## src/rtl/mem_access_pkg.sv

```systemverilog
// Purpose: shared types and constants for the data-memory access unit.
// Latency: n/a (declarations only).
// Backpressure: n/a.
// Contents: FSM state enum, funct3 size/sign codes, err_code values and
// request-decode helpers shared by mem_access_unit and load_aligner.
package mem_access_pkg;

    typedef enum logic [1:0] {
        IDLE = 2'b00,
        BUS  = 2'b01,
        FIN  = 2'b10
    } state_e;

    // funct3 (instr[14:12]) encodings for loads/stores
    localparam logic [2:0] F3_B  = 3'b000;
    localparam logic [2:0] F3_H  = 3'b001;
    localparam logic [2:0] F3_W  = 3'b010;
    localparam logic [2:0] F3_BU = 3'b100;
    localparam logic [2:0] F3_HU = 3'b101;

    localparam logic [1:0] ERR_NONE     = 2'b00;
    localparam logic [1:0] ERR_MISALIGN = 2'b01;
    localparam logic [1:0] ERR_TIMEOUT  = 2'b10;
    localparam logic [1:0] ERR_FUNCT3   = 2'b11;

    // Unsigned variants exist only for loads; stores accept B/H/W.
    function automatic logic f3_legal(input logic is_load, input logic [2:0] f3);
        logic ok;
        case (f3)
            F3_B, F3_H, F3_W: ok = 1'b1;
            F3_BU, F3_HU:     ok = is_load;
            default:          ok = 1'b0;
        endcase
        return ok;
    endfunction

    // funct3[1:0] carries the access size for every legal code.
    function automatic logic misaligned(input logic [2:0] f3, input logic [1:0] byte_off);
        logic bad;
        case (f3[1:0])
            2'b01:   bad = byte_off[0];
            2'b10:   bad = (byte_off != 2'b00);
            default: bad = 1'b0;
        endcase
        return bad;
    endfunction

endpackage

```

## src/rtl/mem_access_unit_load_aligner.sv

```systemverilog
// Purpose: picks the byte/halfword lane of a bus read word and extends it.
// Latency: purely combinational.
// Backpressure: none.
// Ports: mem_rdata_i (bus word), byte_off_i (addr[1:0]), funct3_i (size/sign)
//        -> load_data_o (sign- or zero-extended result).
module load_aligner
    import mem_access_pkg::*;
(
    input  logic [31:0] mem_rdata_i,
    input  logic [1:0]  byte_off_i,
    input  logic [2:0]  funct3_i,
    output logic [31:0] load_data_o
);

    logic [7:0]  lane_b;
    logic [15:0] lane_h;

    always_comb begin
        lane_b = mem_rdata_i[{byte_off_i, 3'b000} +: 8];
        // Halfwords are 2-byte aligned, so only the upper offset bit matters.
        lane_h = byte_off_i[1] ? mem_rdata_i[31:16] : mem_rdata_i[15:0];
        case (funct3_i)
            F3_B:    load_data_o = {{24{lane_b[7]}}, lane_b};
            F3_H:    load_data_o = {{16{lane_h[15]}}, lane_h};
            F3_BU:   load_data_o = {24'h000000, lane_b};
            F3_HU:   load_data_o = {16'h0000, lane_h};
            default: load_data_o = mem_rdata_i;
        endcase
    end

endmodule

```

## src/rtl/mem_access_unit.sv

```systemverilog
// Purpose: runs load/store requests from execute onto the data-memory bus.
// Latency: start-to-done = 1 + bus wait cycles (min 2); faulted requests finish 1 cycle after start.
// Backpressure: busy stalls the core from accept until done; mem_req holds until mem_ready.
// Ports: execute side (start, should_read_mem/should_write_mem, funct3, addr, wdata, rd_addr),
//        completion (busy, done, wb_en, rdata, rd_addr_out, err, err_code),
//        bus side (mem_req, mem_we, mem_addr, mem_wdata, mem_wstrb, mem_ready, mem_rdata).
// Option: define MEM_ACCESS_TIMEOUT_EN to enable the BUS-state watchdog (TIMEOUT_CYCLES).
module mem_access_unit
    import mem_access_pkg::*;
#(
    parameter int ADDR_WIDTH     = 32,
    parameter int TIMEOUT_CYCLES = 255
) (
    input  logic                  clk,
    input  logic                  reset,
    input  logic                  start,
    input  logic                  should_read_mem,
    input  logic                  should_write_mem,
    input  logic [2:0]            funct3,
    input  logic [ADDR_WIDTH-1:0] addr,
    input  logic [31:0]           wdata,
    input  logic [4:0]            rd_addr,
    output logic                  busy,
    output logic                  done,
    output logic                  wb_en,
    output logic [31:0]           rdata,
    output logic [4:0]            rd_addr_out,
    output logic                  err,
    output logic [1:0]            err_code,
    output logic                  mem_req,
    output logic                  mem_we,
    output logic [ADDR_WIDTH-1:0] mem_addr,
    output logic [31:0]           mem_wdata,
    output logic [3:0]            mem_wstrb,
    input  logic                  mem_ready,
    input  logic [31:0]           mem_rdata
);

    if ((TIMEOUT_CYCLES < 1) || (TIMEOUT_CYCLES > 65535)) begin : g_timeout_range
        $error("mem_access_unit: TIMEOUT_CYCLES must be within 1..65535");
    end

    state_e state_q, state_d;

    logic                  load_q;
    logic [2:0]            f3_q;
    logic [1:0]            off_q;
    logic [4:0]            rd_q;
    logic [ADDR_WIDTH-1:0] mem_addr_q;
    logic [31:0]           mem_wdata_q;
    logic [3:0]            mem_wstrb_q;
    logic [31:0]           rdata_q;
    logic [4:0]            rd_out_q;
    logic [1:0]            err_code_q;

    logic                  req_vld;
    logic                  req_is_load;
    logic [1:0]            req_err;
    logic [3:0]            req_strb;
    logic                  accept;
    logic                  bus_ack;
    logic                  timeout_hit;
    logic [31:0]           load_data;

    // Read wins when both flags are raised.
    assign req_vld     = start && (should_read_mem || should_write_mem);
    assign req_is_load = should_read_mem;

    always_comb begin
        req_err = ERR_NONE;
        if (!f3_legal(req_is_load, funct3)) begin
            req_err = ERR_FUNCT3;
        end else if (misaligned(funct3, addr[1:0])) begin
            req_err = ERR_MISALIGN;
        end
    end

    always_comb begin
        case (funct3[1:0])
            2'b00:   req_strb = 4'b0001 << addr[1:0];
            2'b01:   req_strb = 4'b0011 << addr[1:0];
            default: req_strb = 4'b1111;
        endcase
    end

    assign bus_ack = (state_q == BUS) && mem_ready;

`ifdef MEM_ACCESS_TIMEOUT_EN
    localparam logic [15:0] TIMEOUT_LIMIT = 16'(TIMEOUT_CYCLES);

    logic [15:0] wdog_q, wdog_d;

    // Fires in the BUS cycle that makes the count reach the limit, so mem_req
    // is high for exactly TIMEOUT_CYCLES cycles. A same-cycle ready wins.
    assign wdog_d      = wdog_q + 16'd1;
    assign timeout_hit = (state_q == BUS) && !mem_ready && (wdog_d == TIMEOUT_LIMIT);

    always_ff @(posedge clk) begin
        if (reset) begin
            wdog_q <= 16'd0;
        end else if (accept) begin
            wdog_q <= 16'd0;
        end else if (state_q == BUS) begin
            wdog_q <= wdog_d;
        end
    end
`else
    assign timeout_hit = 1'b0;
`endif

    always_comb begin
        state_d = state_q;
        accept  = 1'b0;
        case (state_q)
            IDLE: begin
                if (req_vld) begin
                    accept  = 1'b1;
                    state_d = (req_err == ERR_NONE) ? BUS : FIN;
                end
            end
            BUS: begin
                if (bus_ack || timeout_hit) begin
                    state_d = FIN;
                end
            end
            FIN:     state_d = IDLE;
            default: state_d = IDLE;
        endcase
    end

    load_aligner u_load_aligner (
        .mem_rdata_i (mem_rdata),
        .byte_off_i  (off_q),
        .funct3_i    (f3_q),
        .load_data_o (load_data)
    );

    always_ff @(posedge clk) begin
        if (reset) begin
            state_q     <= IDLE;
            load_q      <= 1'b0;
            f3_q        <= 3'b000;
            off_q       <= 2'b00;
            rd_q        <= 5'd0;
            mem_addr_q  <= '0;
            mem_wdata_q <= 32'd0;
            mem_wstrb_q <= 4'd0;
            rdata_q     <= 32'd0;
            rd_out_q    <= 5'd0;
            err_code_q  <= ERR_NONE;
        end else begin
            state_q <= state_d;
            if (accept) begin
                load_q      <= req_is_load;
                f3_q        <= funct3;
                off_q       <= addr[1:0];
                rd_q        <= rd_addr;
                mem_addr_q  <= {addr[ADDR_WIDTH-1:2], 2'b00};
                mem_wdata_q <= wdata << {addr[1:0], 3'b000};
                mem_wstrb_q <= req_is_load ? 4'b0000 : req_strb;
                // Faulted requests skip BUS, so their result is posted now.
                if (req_err != ERR_NONE) begin
                    err_code_q <= req_err;
                    rd_out_q   <= rd_addr;
                end
            end
            if (bus_ack) begin
                err_code_q <= ERR_NONE;
                rd_out_q   <= rd_q;
                if (load_q) begin
                    rdata_q <= load_data;
                end
            end else if (timeout_hit) begin
                err_code_q <= ERR_TIMEOUT;
                rd_out_q   <= rd_q;
            end
        end
    end

    assign busy        = (state_q != IDLE) || accept;
    assign done        = (state_q == FIN);
    assign err         = done && (err_code_q != ERR_NONE);
    assign wb_en       = done && load_q && (err_code_q == ERR_NONE);
    assign rdata       = rdata_q;
    assign rd_addr_out = rd_out_q;
    assign err_code    = err_code_q;

    assign mem_req     = (state_q == BUS);
    assign mem_we      = mem_req && !load_q;
    assign mem_addr    = mem_addr_q;
    assign mem_wdata   = mem_wdata_q;
    assign mem_wstrb   = mem_req ? mem_wstrb_q : 4'b0000;

endmodule
```

## config.mk

```make
export PLATFORM = asap7
export DESIGN_NAME = mem_access_unit
export DESIGN_NICKNAME = d
export VERILOG_FILES = /design/src/rtl/mem_access_pkg.sv /design/src/rtl/mem_access_unit_load_aligner.sv /design/src/rtl/mem_access_unit.sv
export SDC_FILE = /design/constraint.sdc
export NUM_CORES = 1
export LEC_CHECK = 0
export ABC_AREA = 0
export BUFFER_PORTS_ARGS = -buffer_cell BUFx2_ASAP7_75t_R
export CAP_MARGIN = 10
export CORE_UTILIZATION = 57
export CORNER = TC
export DETAILED_ROUTE_END_ITERATION = 8
export PLACE_DENSITY = 0.95
export SYNTH_ARGS = -nofsm -noshare
export SYNTH_HDL_FRONTEND = slang
export SYNTH_SLANG_ARGS = --single-unit
```

## constraint.sdc

```tcl
# times in ps, capacitances in fF
create_clock -name clk -period 364 [get_ports clk]
set_clock_uncertainty 5 [all_clocks]
set_input_delay 54.6 -clock clk [delete_from_list [all_inputs] [get_ports clk]]
set_output_delay 54.6 -clock clk [all_outputs]
set_load 2 [all_outputs]
```

==> metrics.yaml, run 1 <==
hold_viol_final: 0
cp_slowest_cell: "DFFHQNx1"
die_height_um: 14.6
areaGrowthSynthToFinish_pct: 26.4
fin_crit_sh: 0.946
cp_max_fo: 12
postSynthAreaPerCell_sq_um: 0.122
arrival_ps: 285
grt_pass1_wl_um: 3450
dieArea_sq_um: 212
stdcell_count: 1068
crit_chain: "INVx1 -> AND2x2 -> AND4x1 -> BUFx2"
worst_slew_pin_slew_ps: 183
tns_ps: 0
leakage_nw: 104
htree_levels: 4
cts_resized: 0
hold_end: "rdata[15]"
yosys_warnings: 1
ys_seq_area_frac: 0.382
worstPathRequired_ps: 304
regToRegSetupSlack_ps: 30
io_buffers: 220
globalplace.congestion: 0.577
r2r-end: "rdata[20]"
synth_async_sr_flop_share: 0
tritoncts_num_sinks: 118
diodes: 0
cts_tree: "built"
synth_cells: 739
min_path_type: "input port to flop"
rr_startpoint: "off_q[1]"
drive_above_1_share: 0.503
first_global_vias: 7077
clk_pin_slew_ps: 15
die_w_um: 14.6
synth-seq-cells: 118
reg2reg_depth: 5
row_count: 46
fillers: 760
ir_worst_vdd_mv: 3.51
maxCapViolCount: 0
hpwl_um: 1590
hold_depth: 4
slowest_delay_ps: 90
multi_input_area_sq_um: 45.2
seq_area_sq_um: 34.4
crit_type: "flop to output pin"
core_sq_um: 156
synthFlopType: "DFFHQNx1"
synth.cell_area_sq_um: 90.0
critPathLaunchType: "flop"
wl_per_cell_um: 2.07
fin_crit_ps: 344
status: "complete, no violations"
power_density_nw_per_um2: 10000
grt_max_degree: 61
routed_wl_um: 2210
io_pins: 223
maxSlewHeadroom: 0.428
end_kind: "output pin"
start_util: 0.578
vias_per_cell: 7.08
num-nets-final: 1073
min_from: "mem_rdata[15]"
vias: 7561
first_pass_iters: 4
numCtsBuffers: 17
yosysUniqueCellTypes: 27
clockBufferDepth: 2
clk_latency_ps: 83
rsz0062_at_grt: "false"
maxClockFrequency_ghz: 2.91
postRouteAntennaNets: 0
setup_viol: 0
drc: 0
track_usage: 0.127
grt.overflow.total: 0
slew_violations: 0
root_buffer: "BUFx4"
placed_cells: 1012
drt_iter0_markers: 154
## synth_stat cells (2+ instances only)
cell / number / area, sq um
BUFx6f: 2 / 0.292
OR3x1: 21 / 1.84
BUFx2: 51 / 3.72
AND3x1: 11 / 0.962
DFFHQNx1: 118 / 34.4
NOR2x1: 17 / 1.49
INVx1: 136 / 5.95
OR2x2: 32 / 2.80
AO21x1: 50 / 4.37
AND2x2: 36 / 3.15
AOI21x1: 19 / 2.22
OA211x2: 85 / 9.91
AO221x1: 10 / 1.46
BUFx3: 3 / 0.262
AOI211x1: 7 / 1.22
AOI221x1: 24 / 4.90
OA21x2: 42 / 4.29
NAND2x1: 66 / 5.77
## registers in the layout (all words and copies together), names as in the netlist
register,count
mem_wdata,32
rdata,32
mem_addr,30
rd_addr_out,5
rd_q,5
mem_wstrb_q,4
f3_q,3
err_code,2
off_q,2
state_q,2
load_q,1
## per-layer routing
metal / vias up / routed length, um / global-route usage
M6: 0 / 0 / 0
M3: 634 / 1010 / 0.242
M4: 171 / 305 / 0.0550
M1: 2918 / - / -
M7: - / 0 / 0
M5: 2 / 163 / 0.0617
M2: 3836 / 728 / 0.265
## cell usage in the layout, fill, tap and decap left out, drive strengths merged, types with 2 or more instances in the layout
cell type and instances:
AND2 36, AND3 11, AO21 50, AO221 10, AOI21 19, AOI211 7
AOI221 24, BUF 282, DFFHQN 118, INV 148, NAND2 67, NOR2 17
OA21 42, OA211 85, OR2 32, OR3 21, TIELO 2
## cell families after synthesis
kind of cell	Yosys count	share of synthesized area
AOI/OAI and AO/OA	240	0.320
buffers and inverters	194	0.115
DFF	118	0.382
other	1	0.000486
and+or+nand+nor	186	0.182
## report_power, final
group | internal, W | leakage (nW) | switching, W
sequential | 0.000418 | 26.3 | 0.0000125
clock | 0.000305 | 8.75 | 0.000182
combinational | 0.000111 | 68.8 | 0.000114
total | 0.000834 | 104 | 0.000309
## critical path, delay by kind of cell, from the launching register on
family        cells  cell delay (ps)
flops             1               90
simple gates      2               60
buf+inv           2               51
## how the worst max path moves through the flow
stage	from	endpoint	cells after the start
2_1_floorplan	state_q[0]	rdata[0]	7
3_3_place_gp	off_q[1]	rdata[23]	5
3_5_place_dp	off_q[1]	rdata[26]	5
4_1_cts	state_q[1]	wb_en	4
5_1_grt	state_q[1]	wb_en	4
6_report	state_q[1]	wb_en	4
## area by class of cell
cell class | count | area share
tie | 2 | 0.000769
sequential | 118 | 0.302
clock inverter | 10 | 0.00820
clock buffer | 22 | 0.0440
tap | 92 | 0.0236
timing repair buffer | 260 | 0.170
multi-input combinational | 426 | 0.397
inverter | 138 | 0.0537
## per-stage QoR
| stage | setup slack [ps] | util | power [W] | area [sq um] | hold slack, ps |
|---|---|---|---|---|---|
| after global placement | 63.6 | 0.682 | 0.000658 | 106 | 56.1 |
| after global routing | 6.13 | 0.731 | 0.00117 | 114 | 7.04 |
| after CTS | 19.3 | 0.730 | 0.00114 | 114 | 1.46 |
| after detailed placement | 52.8 | 0.682 | 0.000661 | 106 | 55.9 |
| after floorplan | 105 | - | 0.000601 | 90.0 | 53.8 |
| final | 19.8 | 0.731 | 0.00114 | 114 | 10.7 |
## repair_timing
action	in CTS	in global routing
hold buffers	22	2
setup endpoints to repair	0	0
hold endpoints to repair	22	2
setup buffers	0	0
No activity file was read; power rests on OpenSTA's default activity.
==> run 2, diff against run 1 <==
- clock period: 364 -> 400 ps (I/O delays scaled with it)
==> metrics.yaml, run 2 (synthesis gave the netlist of run 1 again) <==
status: "complete, no violations"
tns_ps: 0
final.setup.worst_slack_ps: 29.9
finalPower_w: 0.00104
setup_viol: 0
pre_cts_ws_ps: 66.2
routed_wl_um: 2200
place_area_sq_um: 106
maxClockFrequency_ghz: 2.70
leakage_nw: 102
fillers: 750
worst_slew_pin_slew_ps: 195
rsz0062_at_grt: "false"
first_pass_iters: 4
drc: 0
vias: 7459
drive_above_1_share: 0.493
track_usage: 0.124
grt_max_degree: 72
htree_levels: 4
layout_common_cells: "229 x BUFx2, 135 x INVx1, 118 x DFFHQNx1"
hold_viol_final: 0
root_buffer: "BUFx4"
cts_resized: 0
min_from: "mem_rdata[22]"
crit_type: "flop to output pin"
clockBufferDepth: 2
postRouteAntennaNets: 0
numCtsBuffers: 17
regToRegSetupSlack_ps: 63
areaGrowthSynthToFinish_pct: 24.8
cp_max_fo: 17
worstPathRequired_ps: 335
maxSlewHeadroom: 0.391
hold_end: "rdata[22]"
row_count: 46
end_kind: "output pin"
power_density_nw_per_um2: 9220
die_w_um: 14.6
tritoncts_num_sinks: 118
cts_hold_buffers: 3
wl_per_cell_um: 2.10
wl_m4_um: 290
first_global_vias: 6896
grt.overflow.total: 0
wl_m2_um: 734
drt_iter0_markers: 225
hold_depth: 3
hpwl_um: 1600
arrival_ps: 305
globalplace.congestion: 0.574
num-nets-final: 1053
maxCapViolCount: 0
die_height_um: 14.6
grt_pass1_wl_um: 3370
start_util: 0.578
post-cts-setup-buffers: 0
dieArea_sq_um: 212
wl_m3_um: 1030
layout_commonest_cell: "BUFx2"
io_buffers: 220
cts_tree: "built"
io_pins: 223
min_path_type: "input port to flop"
reg2reg_depth: 5
clk_latency_ps: 83
fin_crit_ps: 370
diodes: 0
final_core_util: 0.722
rr_startpoint: "off_q[1]"
fin_crit_sh: 0.925
fin_area_sq_um: 112
core_sq_um: 156
vias_per_cell: 7.12
slew_violations: 0
clk_pin_slew_ps: 15
critPathLaunchType: "flop"
ir_worst_vdd_mv: 3.01
r2r-end: "rdata[20]"
[run 2: worst max-delay path by stage]
stage	cells after the start	slack [ps]	end	from
finish	4	30	wb_en	state_q[1]
global route	4	14	wb_en	state_q[1]
CTS	4	29	wb_en	state_q[1]
detailed placement	6	66	mem_wdata[28]	addr[1]
global placement	6	73	mem_wdata[28]	addr[1]
floorplan	7	141	rdata[0]	state_q[0]
[run 2: final cells by class]
type	count	area [sq um]	share of cell area
tap	92	2.68	0.0239
inverter	138	6.11	0.0544
timing repair buffer	240	17.7	0.158
clock inverter	12	1.46	0.0130
sequential	118	34.4	0.306
multi-input combinational	426	45.2	0.402
tie	2	0.0875	0.000779
clock buffer	20	4.68	0.0417
[run 2: metrics by stage]
stage          hold slack, ps  std cells
3_3_place_gp             56.0       1007
5_1_grt                  1.04       1048
4_1_cts                 0.267       1042
2_1_floorplan            53.8        740
3_5_place_dp             55.7       1007
6_report                 2.84       1048
[run 2: power by group]
| part | switching (W) | internal [W] |
|---|---|---|
| Sequential | 0.0000131 | 0.000380 |
| Combinational | 0.000101 | 0.0000978 |
| Clock | 0.000176 | 0.000268 |
[run 2: critical path, cell delays in order (launching register included)]
cell and delay (ps):
DFFHQNx1 107, INVx1 30, AND2x2 29, AND4x1 31, BUFx2 22
[run 2: layer usage]
layer | global-route usage | part of all wire | vias to the layer above
M5 | 0.0550 | 0.066 | 0
M1 | - | - | 2878
M3 | 0.239 | 0.47 | 586
M4 | 0.0507 | 0.13 | 159
M6 | 0 | 0 | 0
M2 | 0.265 | 0.33 | 3836
M7 | 0 | 0 | -
==> run 3, diff against run 2 <==
- SETUP_SLACK_MARGIN: not set -> 30.0
==> metrics.yaml, run 3 (synthesis gave the netlist of run 1 again) <==
dieArea_sq_um: 212
fin_crit_sh: 0.880
crit_type: "flop to output pin"
die_height_um: 14.6
ir_worst_vdd_mv: 3.01
post-cts-setup-buffers: 0
track_usage: 0.124
arrival_ps: 287
io_buffers: 220
globalplace.congestion: 0.574
fin_area_sq_um: 112
worst_slew_pin_slew_ps: 195
io_pins: 223
finalPower_w: 0.00104
core_sq_um: 156
postRouteAntennaNets: 0
end_kind: "output pin"
die_w_um: 14.6
status: "complete, no violations"
min_path_type: "input port to flop"
areaGrowthSynthToFinish_pct: 24.8
slew_violations: 0
drt_iter0_markers: 225
first_global_vias: 6896
hpwl_um: 1600
grt_pass1_wl_um: 3370
layout_common_cells: "229 x BUFx2, 135 x INVx1, 117 x DFFHQNx1"
start_util: 0.578
clockBufferDepth: 2
clk_latency_ps: 83
worstPathRequired_ps: 335
leakage_nw: 102
drc: 0
rsz0062_at_grt: "false"
wl_m3_um: 1030
setup_viol: 0
vias_per_cell: 7.12
drive_above_1_share: 0.494
num-nets-final: 1053
place_area_sq_um: 106
wl_m4_um: 290
fillers: 751
critPathLaunchType: "flop"
clk_pin_slew_ps: 15
routed_wl_um: 2200
wl_m2_um: 734
grt_max_degree: 72
cts_tree: "built"
numCtsBuffers: 17
maxCapViolCount: 0
hold_viol_final: 0
diodes: 0
fin_crit_ps: 352
maxClockFrequency_ghz: 2.84
first_pass_iters: 4
top_layer: "M5"
tns_ps: 0
grt.overflow.total: 0
vias: 7459
layout_commonest_cell: "BUFx2"
htree_levels: 4
final_core_util: 0.722
cp_max_fo: 17
row_count: 46
tritoncts_num_sinks: 118
maxSlewHeadroom: 0.391
power_density_nw_per_um2: 9220
root_buffer: "BUFx4"
wl_per_cell_um: 2.10
## run 3: cell count changes in the layout (fill, tap and decap cells not counted)
cell,before,now
DFFHQNx1,118,117
DFFHQNx2,0,1
## run 3: final timing paths
check                start   endpoint  slack, ps  depth (start not counted)
max             state_q[1]      wb_en         48                          4
min          mem_rdata[22]  rdata[22]          3                          3
max reg2reg       off_q[1]  rdata[20]         63                          5
min reg2reg      rdata[14]  rdata[14]         56                          1
## run 3: layout make-up
class                           count  area, sq um  share of cell area
Inverter                          138         6.11              0.0544
Tap cell                           92         2.68              0.0239
Clock buffer                       20         4.68              0.0417
Multi-Input combinational cell    426         45.2               0.402
Sequential cell                   118         34.4               0.306
Timing Repair Buffer              240         17.7               0.158
Clock inverter                     12         1.46              0.0130
Tie cell                            2       0.0875            0.000779
## run 3: per-layer routing
layer	GRT usage	up-vias
M3	0.239	586
M4	0.0507	159
M5	0.0550	0
M7	0	-
M2	0.265	3836
M6	0	0
M1	-	2878
## run 3: worst max-delay path: stages (launching register included)
cell      delay [ps]
DFFHQNx2          96
INVx1             25
AND2x2            28
AND4x1            31
BUFx2             22
## run 3: repair_timing
item,in CTS,in global routing
setup endpoints to repair,1,0
hold buffers,3,6
resized for setup,1,0
hold endpoints to repair,3,6
## run 3: per-stage QoR
stage          hold WS [ps]  worst slack, ps  instances
2_1_floorplan          53.8              141        740
3_3_place_gp           56.0             72.8       1007
3_5_place_dp           55.7             66.2       1007
4_1_cts               0.267             46.9       1042
5_1_grt                1.04             33.8       1048
6_report               2.84             47.9       1048
## run 3: power by group
part,internal (W),switching [W]
Clock,0.000268,0.000176
Combinational,0.0000978,0.000101
Sequential,0.000380,0.0000131
Total,0.000746,0.000290
